`src/rtl/uart_pkg.sv`:
```
// Shared types and constants for the result-to-ASCII sender.
// States of the sender FSM plus the ASCII codes it emits.
package uart_pkg;

  typedef enum logic [3:0] {
    FLUSH,
    GAP_F,
    IDLE,
    CONV,
    LOAD,
    REQ,
    XMIT,
    GAP,
    DONE_ST
  } state_e;

  localparam logic [7:0] ASCII_0  = 8'h30;
  localparam logic [7:0] ASCII_CR = 8'h0D;
  localparam logic [7:0] ASCII_LF = 8'h0A;

endpackage

```
`src/rtl/bin2bcd_seq.sv`:
```
// Sequential double-dabble converter: one shift per clock, DATA_W shifts.
// bcd_valid rises with the final shift and stays high until the next go.
module bin2bcd_seq #(
  parameter int DATA_W = 16,
  parameter int DIGITS = 5
) (
  input  logic                  clk,
  input  logic                  rst_n,
  input  logic                  go,
  input  logic [DATA_W-1:0]     bin,
  output logic [4*DIGITS-1:0]   bcd,
  output logic                  bcd_valid
);

  localparam int CW = $clog2(DATA_W + 1);

  logic [DATA_W-1:0]   sr_q;
  logic [4*DIGITS-1:0] bcd_q;
  logic [4*DIGITS-1:0] adj;
  logic [CW-1:0]       cnt_q;
  logic                valid_q;

  always_comb begin
    adj = bcd_q;
    for (int i = 0; i < DIGITS; i++) begin
      if (bcd_q[4*i +: 4] >= 4'd5)
        adj[4*i +: 4] = bcd_q[4*i +: 4] + 4'd3;
    end
  end

  always_ff @(posedge clk or negedge rst_n) begin
    if (!rst_n) begin
      sr_q    <= '0;
      bcd_q   <= '0;
      cnt_q   <= '0;
      valid_q <= 1'b0;
    end else if (go) begin
      sr_q    <= bin;
      bcd_q   <= '0;
      cnt_q   <= CW'(DATA_W);
      valid_q <= 1'b0;
    end else if (cnt_q != '0) begin
      bcd_q   <= {adj[4*DIGITS-2:0], sr_q[DATA_W-1]};
      sr_q    <= {sr_q[DATA_W-2:0], 1'b0};
      cnt_q   <= cnt_q - CW'(1);
      valid_q <= (cnt_q == CW'(1));
    end
  end

  assign bcd       = bcd_q;
  assign bcd_valid = valid_q;

endmodule

```
`src/rtl/result_ascii_sender.sv`:
```
// Prints an unsigned result as decimal ASCII (+ optional CR LF)
// to the RS232 transmitter over its data/data_ready/rts handshake.
module result_ascii_sender
  import uart_pkg::*;
#(
  parameter int DATA_W     = 16,
  parameter int DIGITS     = 5,
  parameter int GAP_CYCLES = 5210,
  parameter int SEND_CRLF  = 1
) (
  input  logic              clk,
  input  logic              rst_n,
  input  logic [DATA_W-1:0] value,
  input  logic              start,
  output logic              busy,
  output logic              done,
  output logic [7:0]        data,
  output logic              data_ready,
  input  logic              rts
);

  localparam int GW = $clog2(GAP_CYCLES + 1);
  localparam int IW = $clog2(DIGITS + 3);
  localparam int LAST = (SEND_CRLF != 0) ? DIGITS + 1 : DIGITS - 1;
  localparam logic [GW-1:0] GAP_END  = GW'(GAP_CYCLES - 1);
  localparam logic [IW-1:0] IDX_LAST = IW'(LAST);
  localparam logic [IW-1:0] IDX_CR   = IW'(DIGITS);

  state_e              state_q, state_d;
  logic [GW-1:0]       gap_q, gap_d;
  logic [IW-1:0]       idx_q, idx_d;
  logic [IW-1:0]       first;
  logic [7:0]          data_q, data_d;
  logic                dr_q, dr_d;
  logic                go;
  logic [4*DIGITS-1:0] bcd;
  logic                bcd_valid;
  logic [3:0]          dig;

  bin2bcd_seq #(
    .DATA_W (DATA_W),
    .DIGITS (DIGITS)
  ) u_bcd (
    .clk       (clk),
    .rst_n     (rst_n),
    .go        (go),
    .bin       (value),
    .bcd       (bcd),
    .bcd_valid (bcd_valid)
  );

  // Leading zeros are skipped by starting at the MS non-zero digit;
  // the LS digit is the fallback so 0 prints as "0".
  always_comb begin
    first = IW'(DIGITS - 1);
    dig   = 4'd0;
    for (int i = 0; i < DIGITS; i++) begin
      if (bcd[4*i +: 4] != 4'd0)
        first = IW'(DIGITS - 1 - i);
      if (idx_q == IW'(DIGITS - 1 - i))
        dig = bcd[4*i +: 4];
    end
  end

  always_comb begin
    state_d = state_q;
    gap_d   = gap_q;
    idx_d   = idx_q;
    data_d  = data_q;
    dr_d    = dr_q;
    go      = 1'b0;
    unique case (state_q)
      FLUSH: if (rts) state_d = GAP_F;
      GAP_F: begin
        if (gap_q == GAP_END) begin
          gap_d   = '0;
          state_d = IDLE;
        end else begin
          gap_d = gap_q + GW'(1);
        end
      end
      IDLE: begin
        idx_d = '0;
        if (start) begin
          go      = 1'b1;
          state_d = CONV;
        end
      end
      CONV: begin
        if (bcd_valid) begin
          idx_d   = first;
          state_d = LOAD;
        end
      end
      LOAD: begin
        if (idx_q > IDX_LAST) begin
          state_d = DONE_ST;
        end else begin
          dr_d    = 1'b1;
          state_d = REQ;
          if (idx_q < IDX_CR)       data_d = ASCII_0 + {4'h0, dig};
          else if (idx_q == IDX_CR) data_d = ASCII_CR;
          else                      data_d = ASCII_LF;
        end
      end
      REQ: begin
        if (!rts) begin
          dr_d    = 1'b0;
          state_d = XMIT;
        end
      end
      XMIT: if (rts) state_d = GAP;
      GAP: begin
        if (gap_q == GAP_END) begin
          gap_d   = '0;
          idx_d   = idx_q + IW'(1);
          state_d = LOAD;
        end else begin
          gap_d = gap_q + GW'(1);
        end
      end
      DONE_ST: state_d = IDLE;
      default: state_d = FLUSH;
    endcase
  end

  always_ff @(posedge clk or negedge rst_n) begin
    if (!rst_n) begin
      state_q <= FLUSH;
      gap_q   <= '0;
      idx_q   <= '0;
      data_q  <= 8'h00;
      dr_q    <= 1'b0;
    end else begin
      state_q <= state_d;
      gap_q   <= gap_d;
      idx_q   <= idx_d;
      data_q  <= data_d;
      dr_q    <= dr_d;
    end
  end

  assign busy       = (state_q != IDLE);
  assign done       = (state_q == DONE_ST);
  assign data       = data_q;
  assign data_ready = dr_q;

endmodule

```
`config.mk`:
```
export PLATFORM = ihp-sg13g2
export DESIGN_NAME = result_ascii_sender
export DESIGN_NICKNAME = d
export VERILOG_FILES = /design/src/rtl/uart_pkg.sv /design/src/rtl/bin2bcd_seq.sv /design/src/rtl/result_ascii_sender.sv
export SDC_FILE = /design/constraint.sdc
export NUM_CORES = 1
export LEC_CHECK = 0
export BUFFER_PORTS_ARGS = -buffer_cell sg13g2_buf_4
export CAP_MARGIN = 10
export CORE_MARGIN = 20
export CORE_UTILIZATION = 65
export CTS_BUF_LIST = sg13g2_buf_2 sg13g2_buf_4 sg13g2_buf_8
export DETAILED_ROUTE_END_ITERATION = 8
export GPL_ROUTABILITY_DRIVEN = 0
export GPL_TIMING_DRIVEN = 0
export PLACE_DENSITY = 0.84
export SLEW_MARGIN = 15
export SYNTH_ARGS = -nofsm -noshare
export SYNTH_HDL_FRONTEND = slang
export SYNTH_SLANG_ARGS = --single-unit
```
`constraint.sdc`:
```
create_clock -name clk -period 2.39 [get_ports clk]
set_input_delay 0.1195 -clock clk [delete_from_list [all_inputs] [get_ports clk]]
set_output_delay 0.1195 -clock clk [all_outputs]
set_load 0.01 [all_outputs]
```
* Word-level counts from Yosys, hierarchy flattened
Index checks and enable logic that the tools add are counted.
** Storage, ports and cells
- Register bits after elaboration :: 71
- Input bits :: 20
- Word-level logic and storage cells :: 107
** Operators by class
- Bitwise operators :: 1
- Reduce and logical (&&, ||, !) cells :: 15
- Equality and inequality tests :: 24
- Add/subtract/negate cells :: 9
- Order comparisons :: 7
- Multiplexer cells :: 42
** Operators by type and width (count)
- $mux W4 :: 17
- $mux W20 :: 2
- $pmux W4 S9 :: 1
- $mux W16 :: 2
- $mux W3 :: 8
- $ge A4 B3 Y1 const B :: 5
- $add A4 B2 Y4 const B :: 4
- $eq A4 B3 Y1 const B :: 4
- $reduce_bool A4 Y1 :: 4
- $ne A2 B2 Y1 const B :: 7
- $add A13 B1 Y13 const B :: 1
- $eq A13 B13 Y1 const B :: 1
- $mux W13 :: 1
- $mux W5 :: 2
- $pmux W3 S3 :: 1
- $eq A4 B2 Y1 const B :: 2
- $add A6 B4 Y7 const A :: 1
- $mux W7 :: 1
- $reduce_and A7 Y1 :: 1
- $eq A3 B2 Y1 const B :: 2
- $eq A3 B3 Y1 const B :: 2
- $mux W1 :: 6
- $reduce_and A3 Y1 :: 2
- $eq A5 B1 Y1 const B :: 1
- other kinds (19) :: 20

* Depth between registers and ports, before layout
Gate-level depths: netlist (run 1).
- Word-level depth :: 8
- Gate-level depth with buffers :: 8
- Gate-level depth less buffers :: 5

* Modules after synthesis
A second synthesis (run 1) with hierarchy kept.
** Unflattened totals
- Cells, all modules :: 421
- Area, all modules :: 7030.5 sq um
** By module, submodules not included
- bin2bcd_seq :: area an instance 3888.3 sq um, cells each 210, times used 1
- result_ascii_sender :: area an instance 3142.3 sq um, cells each 211, times used 1

* Worst setup path before layout (run 1)
Ideal clock, no wire load.
- Path kind :: reg-to-reg
- Start :: register gap_q[0]
- End :: register gap_q[12]
- Arrival :: 991 ps
- Cell stages (with the launch flop) :: 7
- Library setup time :: 122 ps
- Clock period less this slack :: 1112 ps
- Setup slack :: 1278 ps
- Path buffers :: 1
- Required time :: 2268 ps
- Cells stage by stage :: dfrbpq_1 > buf_8 > nand4_1 > nor4_2 > nand4_1 > xor2_1 > nor2_1
** Between the ends
- Longest elaborated chain between the ends :: 2
- Elaborated cells between the ends (all ways) :: 3
- Classes of those cells :: add/sub: 1; eq/ne: 1; mux: 1
** Ends and longest elaborated chain
- start: declaration :: line result_ascii_sender.sv:30 : logic [GW-1:0] gap_q, gap_d;
- start signal: assignment :: line result_ascii_sender.sv:136 : gap_q <= gap_d;
- $add A13 B1 Y13 / $eq A13 B13 Y1 (equally long branches)
- $mux W13 * :: line result_ascii_sender.sv:75, result_ascii_sender.sv:114
Every way passes the cells marked *; elsewhere a longest branch is shown, timed or not.
A chain may end at the register's enable or synchronous reset.

* Final worst setup path (run 1)
- Start :: register state_q[3]
- End :: register u_bcd.sr_q[11]
** Between the ends
- Longest elaborated chain between the ends :: 3
- Elaborated cells between the ends (all ways) :: 4
- Classes of those cells :: eq/ne: 1; mux: 2; reduce/logical: 1
** Ends and longest elaborated chain
- start: declaration :: line result_ascii_sender.sv:29 : state_e state_q, state_d;
- start signal: assignment :: line result_ascii_sender.sv:135 : state_q <= state_d;
- $eq A4 B2 Y1 * :: line result_ascii_sender.sv:72 : unique case (state_q)
- $mux W1 * :: line result_ascii_sender.sv:72
- $mux W16 / $reduce_bool A2 Y1 (equally long branches)
- end signal: assignment :: line bin2bcd_seq.sv:38 : sr_q <= bin;
- end signal: assignment :: line bin2bcd_seq.sv:44 : sr_q <= {sr_q[DATA_W-2:0], 1'b0};
- end: declaration :: line bin2bcd_seq.sv:17 : logic [DATA_W-1:0] sr_q;
Marks and branches as above.

==> results, run 1 <==
- The final net count is between 500 and 600.
- Across all register-to-register paths, the minimum setup slack is 540 ps.
- The number of max-fanout violations in the final report is 1.
- The remaining number of nets flagged by the antenna check after routing is 0.
- The maximum number of pins on one net before global-route repair is 17.
- The I/O pin total is 31.
- The height of the die is between 100 and 150 um.
- CTS placed an instance of sg13g2_buf_4 at the clock tree root.
- The sort of element at the end of the critical path is a flop.
- The clock transition time at the flip-flop clock pins of the worst setup and hold paths is about 30 ps.
- Summed over all layers, the global routing overflow is 0.
- The areal power density over the cells is approximately 520 nW/um^2.
- The analysis attributes to net switching a power of around 1300 uW.
- The worst setup path is launched from a flop.
- The number of hold buffers added after CTS is 14.
- The static leakage power is 0.2031 uW.
- After the first detailed-routing iteration, the DRC count stood at 428.
- Leaving out fill and tap cells, the most frequent cells in the layout are 68 x sg13g2_dfrbpq_1, 58 x sg13g2_buf_1, 50 x sg13g2_o21ai_1, 45 x sg13g2_nor2_1, 36 x sg13g2_inv_1.
- TritonCTS built the clock tree.
- The internal portion of total power is approximately 3100 uW.
- Sorting the synthesized cells by area gives the leading types as sg13g2_dfrbpq_1 46%, sg13g2_mux2_1 8.1%, sg13g2_o21ai_1 6.3%.
- The number of fill cells is 407.
- The number of max-slew violations in the final report is 0.
- Across the routed clock network, the largest skew measured is 6.843 ps.
- The synthesized area per cell is 15.85 sq um.
- Global routing used approximately 14% of the available Metal3 tracks.
- For this configuration, the core starts out at a cell density of 67.23%.
- For this run, global-route usage on Metal2 was measured as approximately a quarter.
- The count of synthesis-stage warnings from yosys is 1.
- The width of the die is about 150 um.
- Clock tree synthesis inserted a total of 17 buffers.
- After floorplanning, the core was sized to cover roughly 11,000 sq um.
- The share of the cycle needed by the critical path after routing is 77.43%.
- The remaining design rule violation count is 0.
- The repair_antennas step left the layout with diodes totalling 0.
- The remaining max-slew budget at the tightest pin is slightly below 90%.
- Setup repair after global routing left no endpoint under its margin.
- The number of buffers on the longest clock path is 2.
- The count of final hold-check violations came to 0.
- The cell count after synthesis is 453.
- The sequential share of power is a little under half.
- The sequential-to-total area share from yosys stat is a little under half.
- The clock period minus worst slack is 1851 ps.
- The flow ran to the end, but the final reports show violations.
- The HPWL after detailed placement is slightly below 10 mm.
- After synthesis the cells add up to approximately 7200 sq um.
- The number of I/O port buffers is 27.
- In this run the worst path has a maximum fanout of 8.
- At the worst endpoint, the required time is ~2600 ps.
- sg13g2_dfrbpq_1 takes more of the synthesized area than any other cell.
- Before CTS, the worst setup slack after placement is ~570 ps.
- The most common cell after layout, fill and taps aside is sg13g2_dfrbpq_1.
- The layer carrying the most global-route usage is Metal2.
- The later pin in the worst-skew pair is clocked with a latency of approximately 330 ps.
- Once the clock tree was built, the resizer swapped 0 gates to a different size.
- The clock tree synthesis step divided the H-tree into 4 levels.
- The class of the tightest hold or removal check is in -> reg.
- Across all setup checks in the final design, the least slack found is around 540 ps.
- The Metal4 capacity usage during global routing is less than 1%.
- The number of different library cells used by synthesis comes to 33.
- The wire length of the first global-routing pass is approximately 23 mm.
- Registers take roughly 3300 sq um.
- The area added between synthesis and finish is 18.15%.
- Max-cap violations in this run came to 0.
- The worst setup path is of the reg -> reg kind.
- The clock network is responsible for between 10% and 20% of the overall power.
- The design received a total of 0 well taps at floorplan.
- The slew of the pin with the lowest slew margin is roughly 340 ps.
- The synthesized design contains 68 register bits.
- The achievable clock frequency is about 540 MHz.
- The row count is 27.
- The total via count after detailed routing is around 3,800.
- The number of iterations in the first detailed-routing pass is 5.
- The top cell type by area accounts for between 40 and 50% of the synthesized area.
- The initial antenna violation count is 0.
- The number of global-route vias before repair is 3,635.
- For the worst setup path, the data arrival time is ~2100 ps.
- Adding up every negative setup slack in the final design gives 0 ps.
- Summed over all nets, wire length on Metal3 after detailed routing comes to 6.008 mm.
- The switching share of power is around 29%.
- The tree built by TritonCTS fans out to just under 70 sinks.
- Of the cells placed in the final design, the portion with a size suffix greater than 1 is 11.37%.
- Dividing the detail-routed via count by the number of cells gives roughly 6.8.
- The number of endpoints failing setup at the final stage is 0.
- In the final layout, the multi-input gates occupy 3338 sq um.
- The final design utilization is 79.43%.
- IR analysis of the VDD net gives a maximum drop of 5.706 mV.
- The routed length on Metal4 is 1.044 mm.
- Post-CTS timing repair inserted 0 buffers for setup.
- The checks that failed: max-fanout violations.
- The overall routed net length is between 10 and 15 mm.
- Global routing used under 10% of the available tracks across all layers.
- After detailed routing, the average wire length per cell comes to 26.47 um.
- Combinational logic is responsible for about a third of the overall power.
- The total die area is roughly 21,000 sq um.
- After detailed routing, the wire length on Metal2 is 7.608 mm.
area by class of cell:
cell class / count / area share [%]
clock buffer: 17 / 4.620
tie: 2 / 0.1711
sequential: 68 / 39.27
inverter: 24 / 1.540
buffer: 42 / 4.385
clock inverter: 12 / 0.7701
multi-input combinational: 318 / 39.36
timing repair buffer: 71 / 9.882
path summary, 6_finish.rpt:
kind                       startpoint             end  cells past startpoint
min                          value[2]   u_bcd.sr_q[2]                      2
min reg2reg                  gap_q[7]        gap_q[7]                      1
max                        state_q[3]  u_bcd.sr_q[11]                     10
min in group asynchronous       rst_n        gap_q[5]                      2
max reg2reg                state_q[3]  u_bcd.sr_q[11]                     10
max in group asynchronous       rst_n        gap_q[0]                      4
through the flow:
step           cells  hold slack [ps]  instance area, sq um  power [uW]
2_1_floorplan    454            215.1                  7187        3112
3_3_place_gp     481            280.2                  7579        3405
3_5_place_dp     511            282.5                  7796        3519
4_1_cts          554            4.021                  8482        4390
5_1_grt          554            11.03                  8482        4642
6_report         554            19.66                  8482        4432
sequential cells by signal, summed over array words and instances, names as in the netlist:
register / count
data: 5
data_ready: 1
gap_q: 13
idx_q: 3
state_q: 4
u_bcd.bcd: 20
u_bcd.bcd_valid: 1
u_bcd.cnt_q: 5
u_bcd.sr_q: 16
synth_stat cells (all sizes together):
| master | instances |
|---|---|
| a21o | 3 |
| a21oi | 29 |
| a221oi | 6 |
| a22oi | 20 |
| and2 | 6 |
| and3 | 3 |
| and4 | 1 |
| buf | 42 |
| dfrbpq | 68 |
| inv | 24 |
| mux2 | 32 |
| mux4 | 1 |
| nand2 | 28 |
| nand2b | 16 |
| nand3 | 16 |
| nand3b | 3 |
| nand4 | 6 |
| nor2 | 45 |
| nor2b | 12 |
| nor3 | 8 |
| nor4 | 12 |
| o21ai | 50 |
| or2 | 6 |
| or3 | 1 |
| or4 | 1 |
| tielo | 1 |
| xnor2 | 7 |
| xor2 | 6 |
worst max-delay path: stages (launching register included):
cell,delay (ps)
sg13g2_dfrbpq_1,170
sg13g2_buf_4,70
sg13g2_buf_1,130
sg13g2_nand2b_1,150
sg13g2_nor3_2,270
sg13g2_nand2_1,110
sg13g2_buf_4,100
sg13g2_buf_1,190
sg13g2_buf_4,140
sg13g2_buf_1,200
sg13g2_mux2_1,190
power by group through the flow:
stage | sequential [uW] | clock (uW) | combinational [uW]
after global placement | 2100 | 0 | 1310
final | 2100 | 853 | 1480
after detailed placement | 2110 | 0 | 1410
after CTS | 2100 | 850 | 1440
after global routing | 2120 | 907 | 1610
after floorplan | 2070 | 0 | 1040
layer usage:
layer	share of wire, %	up-vias
Metal5	0	-
Metal4	7.1	0
Metal3	41	193
Metal2	52	1741
Metal1	-	1820
logic make-up after synthesis:
kind of cell	count (synthesis)	share of synthesized area, %
compound gates	108	14.75
xor+xnor	13	2.629
buf+inv	66	7.001
flops	68	46.40
mux	33	8.619
other cells	1	0.1011
simple gates	164	20.50
Note: power is estimated with default switching activity, not from simulation.
==> inputs of run 2 (changes only) <==
Settings changed: CORE_UTILIZATION 65 to 56, PLACE_DENSITY 0.84 to 0.76.
Clock period 2.39 ns to 1.7 ns, I/O delays scaled along.
==> run 2 against run 1 <==
Compared with the run above: the run still ends with max-fanout violations unresolved; total power up 39%; combinational power rose by 35%; register-to-register slack got worse by 390 ps; via count fell by 5.8%; clock skew shrank 3.5 ps; setup slack lost 390 ps; critical path type unchanged; critical endpoint is now u_bcd.sr_q[9].
==> results, run 2 (synthesized netlist as in run 1, its figures left out) <==
- The HPWL after detailed placement is 9.699 mm (-2.2%).
- The number of buffer and inverter stages on the critical path is 6 (unchanged).
- The clock period minus worst slack is 1549 ps (-301.5 ps).
- The tap cell count was 0 (unchanged).
- The final clock skew is 3.387 ps (-3.456 ps).
- The sort of element at the end of the critical path is a flop.
- The final reports fail on max-fanout violations.
- The flow ran to the end, but the final reports show violations.
- The type of origin of the critical path is a flop.
- The width of the die is 153.2 um (+5.6%).
- The worst reg-to-reg path cell count came to 10 (unchanged).
- The count of maximum capacitance violations came to 0 (unchanged).
- The class of the tightest hold or removal check is in -> reg.
- The highest-delay cell along the critical path is sg13g2_dfrbpq_1.
- The static leakage power is 0.2944 uW (+45%).
- The clock transition time at the flip-flop clock pins of the worst setup and hold paths is 30 ps (about the same).
- The number of buffers on the longest clock path is 2 (unchanged).
- In the layout the commonest cells are 68 x sg13g2_dfrbpq_1, 57 x sg13g2_buf_1, 50 x sg13g2_o21ai_1, 45 x sg13g2_nor2_1, 36 x sg13g2_inv_1.
- The number of max-fanout violations in the final report is 1 (unchanged).
- The areal power density over the cells is 718.1 nW/um^2 (+37%).
- The TritonCTS sink count came to 68 (unchanged).
- The sequential share of power was 48.0% (+0.5 points).
- The number of H-tree levels was 4 (unchanged).
- The critical path arrival is 1760 ps (-300 ps).
- The number of I/O port buffers is 27 (unchanged).
- The final net count is 568 (+0.71%).
- The most numerous cell type found on the critical path is sg13g2_buf_4.
- The total grt overflow was 0 (unchanged).
- The share of the cycle needed by the critical path after routing is 91.12% (+14 points).
- The wire length of the first global-routing pass was 22.28 mm (-4.9%).
- The row count was 29 (+7.4%).
- The height of the die is 153.2 um (+5.6%).
- The critical path is of the reg -> reg type.
- The worst-skew pair later-pin latency is 330 ps (about the same).
- The capture endpoint of the worst hold path is u_bcd.bcd[16].
- The worst flop-to-flop path startpoint is state_q[3].
- The most common cell after layout, fill and taps aside is sg13g2_dfrbpq_1.
- The share of cells above drive strength 1 came to 11.83% (+0.46 points).
- The final design utilization is 69.17% (-10 points).
- The number of iterations in the first detailed-routing pass is 4 (-1).
- The count of final hold-check violations came to 0 (unchanged).
- The flip-flop count of the largest register after layout is 20 (unchanged).
- The I/O pin total came to 31 (unchanged).
- The overall routed net length is 13.18 mm (-10%).
- The CTS tree is done.
- The largest voltage drop on the vdd net is 9.565 mV (+68%).
- The total via count after detailed routing came to 3,538 (-5.8%).
- The largest stage delay on the critical path is 170 ps (-100 ps).
- The number of fill cells was 587 (+44%).
- From synthesis to final layout, the design area changed by 19.13%.
- The kind of cell with the highest combined delay along the critical path is buffers and inverters.
- The combinational group share of total power is 32.6% (-0.7 points).
- The number of vias per cell after detailed routing is 6.341 (-6.4%).
- The depth of the worst hold-timing path is 2 (unchanged).
- The number of global-route vias before repair is 3,685 (+1.4%).
- The violation count after the first detailed-route iteration was 265 (-38%).
- The root buffer selected by CTS is sg13g2_buf_4.
- The slew of the pin with the lowest slew margin was 300.8 ps (-37.86 ps).
- Walking the worst path, the cells encountered are buf_4 > buf_1 > nand2b_1 > nor3_2 > nand2_1 > buf_4 > buf_2 > buf_4 > buf_2 > mux2_1.
- The initial core utilization is 58.06% (-9.2 points).
- The switching share of power is 28.43% (-1.1 points).
- The achievable clock frequency is 645.6 MHz (+19%).
- The internal portion of total power is 4396 uW (+41%).
- The switching power summed over all nets was 1746 uW (+34%).
- The remaining max-slew budget at the tightest pin came to 88.01% (+1.5 points).
- The all-layer global routing usage is 7.997% (-1.7 points).
- The maximum fanout along the worst path is 8 (unchanged).
- The number of antenna cells inserted is 0 (unchanged).
- The total die area is 23,480 sq um (+12%).
- The setup slack of the most critical reg-to-reg path is 150 ps (-390 ps).
- The maximum number of pins on one net before global-route repair came to 17 (unchanged).
- The startpoint of the worst hold path is start.
- The endpoint identified for the worst register-to-register timing path is u_bcd.sr_q[9].
- The CTS buffer count was 17 (unchanged).
- The part of the total power dissipated in the clock network is 19.4% (about the same).
- The number of max-slew violations in the final report is 0 (unchanged).
- The required time of the worst setup path is 1910 ps (-690 ps).
- The initial antenna violation count came to 0 (unchanged).
- The remaining design rule violation count came to 0 (unchanged).
- The mean routed wirelength per cell is 23.62 um (-11%).
- Setup repair after global routing left no endpoint under its margin.
- The remaining number of nets flagged by the antenna check after routing is 0 (unchanged).
- The number of endpoints failing setup at the final stage was 0 (unchanged).
- The area inside the core boundary came to 12,370 sq um (+16%).
- The overall power of the completed layout is 6142 uW (+39%).
run 2: changes by cell type in the layout (fill, tap and decap cells not counted):
cell / change
sg13g2_buf_2: +2
sg13g2_nor4_1: -1
sg13g2_dlygate4sd3_1: +3
sg13g2_buf_1: -1
sg13g2_nor4_2: +1
run 2: cell type report:
cell class / count / area [sq um] / area share, %
multi-input cells: 318 / 3349 / 39.16
flip-flops and latches: 68 / 3331 / 38.95
repair buffers: 75 / 898.1 / 10.50
clock buffers: 17 / 391.9 / 4.582
plain buffers: 42 / 372.0 / 4.349
inverters: 24 / 130.6 / 1.527
clock inverters: 12 / 65.32 / 0.7637
tie cells: 2 / 14.52 / 0.1697
run 2: worst max path at each step:
stage	start	to	slack [ps]	cells after the start
after floorplan	gap_q[0]	gap_q[12]	590	6
after global placement	state_q[3]	u_bcd.sr_q[11]	390	7
after detailed placement	state_q[3]	u_bcd.sr_q[9]	-170	10
after CTS	state_q[3]	u_bcd.sr_q[9]	30	10
after global routing	u_bcd.cnt_q[3]	u_bcd.bcd[8]	10	10
final	state_q[3]	u_bcd.sr_q[9]	150	10
run 2: metal layers:
| metal | GRT usage (%) | vias up | wire length, um |
|---|---|---|---|
| Metal1 | - | 1821 | - |
| Metal2 | 19.81 | 1589 | 6516 |
| Metal5 | 0 | - | 22 |
| Metal3 | 12.93 | 126 | 6032 |
| Metal4 | 0.05825 | 2 | 607 |
run 2: repair_timing:
item | in CTS | in global routing
pin swaps | 1 | 0
resized for setup | 1 | 2
endpoints found under the setup margin | 8 | 9
setup buffers | 1 | 0
cloned | 0 | 0
hold endpoints to repair | 17 | 0
hold buffers | 17 | 0
run 2: power by group through the flow:
stage	Sequential (uW)	Combinational [uW]	Clock, uW
global route	2980	2230	1280
floorplan	2910	1460	0
finish	2950	2000	1190
global placement	2950	1840	0
CTS	2950	2000	1210
detailed placement	2970	1960	0
run 2: worst register-to-register path, delay by kind of cell, from the launching register on:
| kind | cells | stage delay [ps] |
|---|---|---|
| buffers and inverters | 6 | 690 |
| and+or+nand+nor | 3 | 410 |
| DFF | 1 | 170 |
| muxes | 1 | 160 |
run 2: per-stage QoR:
step / setup slack, ps / area (sq um) / TNS [ps] / hold WS (ps) / instances
6_report: 150.9 / 8553 / 0 / 77.48 / 558
5_1_grt: 13.99 / 8553 / 0 / 88.01 / 558
4_1_cts: 32.59 / 8540 / 0 / 60.98 / 558
3_5_place_dp: -165.0 / 7796 / -1176 / 251.4 / 511
3_3_place_gp: 385.6 / 7579 / 0 / 247.6 / 481
2_1_floorplan: 587.6 / 7187 / 0 / 180.6 / 454
==> inputs of run 3 (changes only) <==
Settings changed: CORE_UTILIZATION 56 to 54, CTS_BUF_LIST sg13g2_buf_2 sg13g2_buf_4 sg13g2_buf_8 to sg13g2_buf_16, PLACE_DENSITY 0.76 to 0.74.
==> run 3 against run 2 <==
Compared with the run above: the flow still finishes with violations (max-fanout violations); largest power group unchanged; sequential share of layout area decreased by 0.47 points; largest cell class unchanged; worst hold slack got worse by 36 ps; clock skew grew 7.5 ps; setup slack gained 6.9 ps; core utilization shrank 0.34 points.
==> results, run 3 (synthesized netlist as in run 1, its figures left out) <==
- The flow ran to the end, but the final reports show violations.
- The final reports fail on max-fanout violations.
- The multi-input gate area in the final layout was 3349 sq um (unchanged).
- The worst hold slack across all endpoints came to 41.89 ps (-35.58 ps).
- The clock period minus worst slack was 1542 ps (-6.852 ps).
- The share of cells above drive strength 1 came to 12.38% (+0.56 points).
- The number of H-tree levels came to 4 (unchanged).
- The length of routed wiring on Metal2 is 6.788 mm (+4.2%).
- The height of the die is 155.3 um (+1.4%).
- The worst flop-to-flop path startpoint is state_q[3].
- The wire length of the first global-routing pass is 22.31 mm (+0.13%).
- The number of iterations in the first detailed-routing pass is 4 (unchanged).
- The overall routed net length is 13.46 mm (+2.2%).
- The sequential cell area is 3331 sq um (unchanged).
- The depth of the worst hold-timing path is 3 (+1).
- The number of I/O port buffers is 27 (unchanged).
- The HPWL after detailed placement is 9.830 mm (+1.4%).
- The number of buffers on the longest clock path came to 2 (unchanged).
- The sort of element at the end of the critical path is a flop.
- The area inside the core boundary is 12,580 sq um (+1.7%).
- The all-layer global routing usage came to 8.028% (+0.031 points).
- The initial core utilization is 57.09% (-0.97 points).
- The static leakage power is 0.3073 uW (+4.4%).
- The I/O pin total is 31 (unchanged).
- The slew of the pin with the lowest slew margin was 330.2 ps (+29.47 ps).
- The achievable clock frequency is 648.4 MHz (+0.44%).
- The Metal3 wire length is 6.173 mm (+2.3%).
- The number of fill cells is 588 (+0.17%).
- The largest voltage drop on the vdd net is 8.495 mV (-11%).
- The class of the tightest hold or removal check is in -> reg.
- The final net count is 551 (-3.0%).
- The number of vias per cell after detailed routing was 6.338 (about the same).
- In this run the critical register-to-register path is captured at u_bcd.sr_q[11].
- Traced cell by cell, the critical path runs through buf_4 > buf_1 > nand2b_1 > nor3_2 > nand2_1 > buf_4 > buf_2 > buf_4 > buf_2 > mux2_1.
- The maximum number of pins on one net before global-route repair is 17 (unchanged).
- The initial antenna violation count was 0 (unchanged).
- The largest stage delay on the critical path is 180 ps (about the same).
- The count of final hold-check violations is 0 (unchanged).
- The critical path arrival was 1630 ps (-130 ps).
- The width of the die is 155.3 um (+1.4%).
- The number of max-fanout violations in the final report is 1 (unchanged).
- The total die area came to 24,120 sq um (+2.7%).
- The total non-filler cell area in the finished layout came to 8657 sq um (+1.2%).
- The mean routed wirelength per cell is 24.89 um (+5.4%).
- The required time of the worst setup path is 1790 ps (-120 ps).
- The number of max-slew violations in the final report is 0 (unchanged).
- The most common cell after layout, fill and taps aside is sg13g2_dfrbpq_1.
- STA classifies the critical path startpoint as a flop.
- The final clock skew was 10.92 ps (+7.534 ps).
- The placed standard-cell area is 7796 sq um (unchanged).
- The tap cell count came to 0 (unchanged).
- The TritonCTS sink count was 68 (unchanged).
- Among all stages on the critical path, the largest delay is contributed by sg13g2_nor3_2.
- The number of antenna cells inserted is 0 (unchanged).
- The CTS buffer count is 17 (unchanged).
- The startpoint-to-endpoint class of the critical path is reg -> reg.
- The number of global-route vias before repair is 3,578 (-2.9%).
- The total grt overflow is 0 (unchanged).
- The worst reg-to-reg path cell count was 10 (unchanged).
- The total via count after detailed routing is 3,429 (-3.1%).
- The area added between synthesis and finish is 20.57%.
- The capture endpoint of the worst hold path is u_bcd.sr_q[5].
- Setup repair after global routing left no endpoint under its margin.
- TritonCTS built the clock tree.
- The remaining number of nets flagged by the antenna check after routing was 0 (unchanged).
- The areal power density over the cells is 809.7 nW/um^2 (+13%).
- The count of maximum capacitance violations is 0 (unchanged).
- The setup slack of the most critical reg-to-reg path was 160 ps (about the same).
- The clock transition time at the flip-flop clock pins of the worst setup and hold paths is 20 ps (about the same).
- The share of the cycle needed by the critical path after routing is 90.72% (-0.40 points).
- The startpoint of the worst hold path is value[5].
- The flip-flop count of the largest register after layout was 20 (unchanged).
- The number of hold buffers added after CTS is 0 (-17).
- The remaining design rule violation count is 0 (unchanged).
- In this design, the critical path's most frequently occurring cell is sg13g2_buf_4.
- The routed length on Metal4 came to 482 um (-21%).
- The violation count after the first detailed-route iteration was 221 (-17%).
- The root buffer selected by CTS is sg13g2_buf_16.
- The maximum fanout along the worst path is 8 (unchanged).
- In the layout the commonest cells are 68 x sg13g2_dfrbpq_1, 56 x sg13g2_buf_1, 50 x sg13g2_o21ai_1, 45 x sg13g2_nor2_1, 36 x sg13g2_inv_1.
- The worst-skew pair later-pin latency came to 220 ps (-110 ps).
- The number of endpoints failing setup at the final stage is 0 (unchanged).
- The remaining max-slew budget at the tightest pin is 86.83% (-1.2 points).
- The row count is 29 (unchanged).
## run 3: timing repair
| action | in CTS | in global routing |
|---|---|---|
| gates resized for setup | 1 | 3 |
| endpoints found under the setup margin | 8 | 12 |
| pin swaps | 1 | 0 |
| cloned | 0 | 0 |
| setup buffers | 1 | 0 |
## run 3: area by class of cell
class,instances,area share (%)
timing repair buffer,58,7.189
tie,2,0.1677
buffer,42,4.297
clock buffer,17,8.908
inverter,24,1.509
sequential,68,38.48
clock inverter,12,0.7546
multi-input combinational,318,38.69
## run 3: worst max-delay path by stage
| stage | startpoint | end | slack (ps) | cells past startpoint |
|---|---|---|---|---|
| CTS | state_q[3] | u_bcd.sr_q[9] | 100 | 10 |
| global route | state_q[3] | u_bcd.sr_q[9] | 50 | 10 |
| floorplan | gap_q[0] | gap_q[12] | 590 | 6 |
| detailed placement | state_q[3] | u_bcd.sr_q[11] | -120 | 10 |
| finish | state_q[3] | u_bcd.sr_q[11] | 160 | 10 |
| global placement | state_q[3] | u_bcd.sr_q[11] | 400 | 7 |
## run 3: where the power goes
group | internal, uW | switching, uW | total [uW]
combinational | 913 | 1110 | 2030
clock | 1460 | 574 | 2030
sequential | 2740 | 203 | 2950
total | 5120 | 1890 | 7010
## run 3: worst max-delay path, delay by kind of cell (launching register included)
kind / cells / cell delay (ps)
buffers and inverters: 6 / 670
flip-flops: 1 / 160
multiplexers: 1 / 150
AND/OR/NAND/NOR: 3 / 440
## run 3: through the flow
step	util, %	cells	worst slack, ps	TNS (ps)	total power (uW)
after global placement	60.27	481	401.1	0	4800
after global routing	68.84	541	47.28	0	7351
after floorplan	-	454	587.6	0	4376
after CTS	68.72	541	95.76	0	7002
final	68.84	541	157.8	0	7009
after detailed placement	62.00	511	-123.6	-874.9	4940
## run 3: layer usage
| metal | track usage (%) | share of wire, % | up-vias |
|---|---|---|---|
| Metal5 | 0 | 0.14 | - |
| Metal4 | 0.09597 | 3.6 | 2 |
| Metal3 | 13.28 | 46 | 98 |
| Metal2 | 19.46 | 50 | 1547 |
| Metal1 | - | - | 1782 |
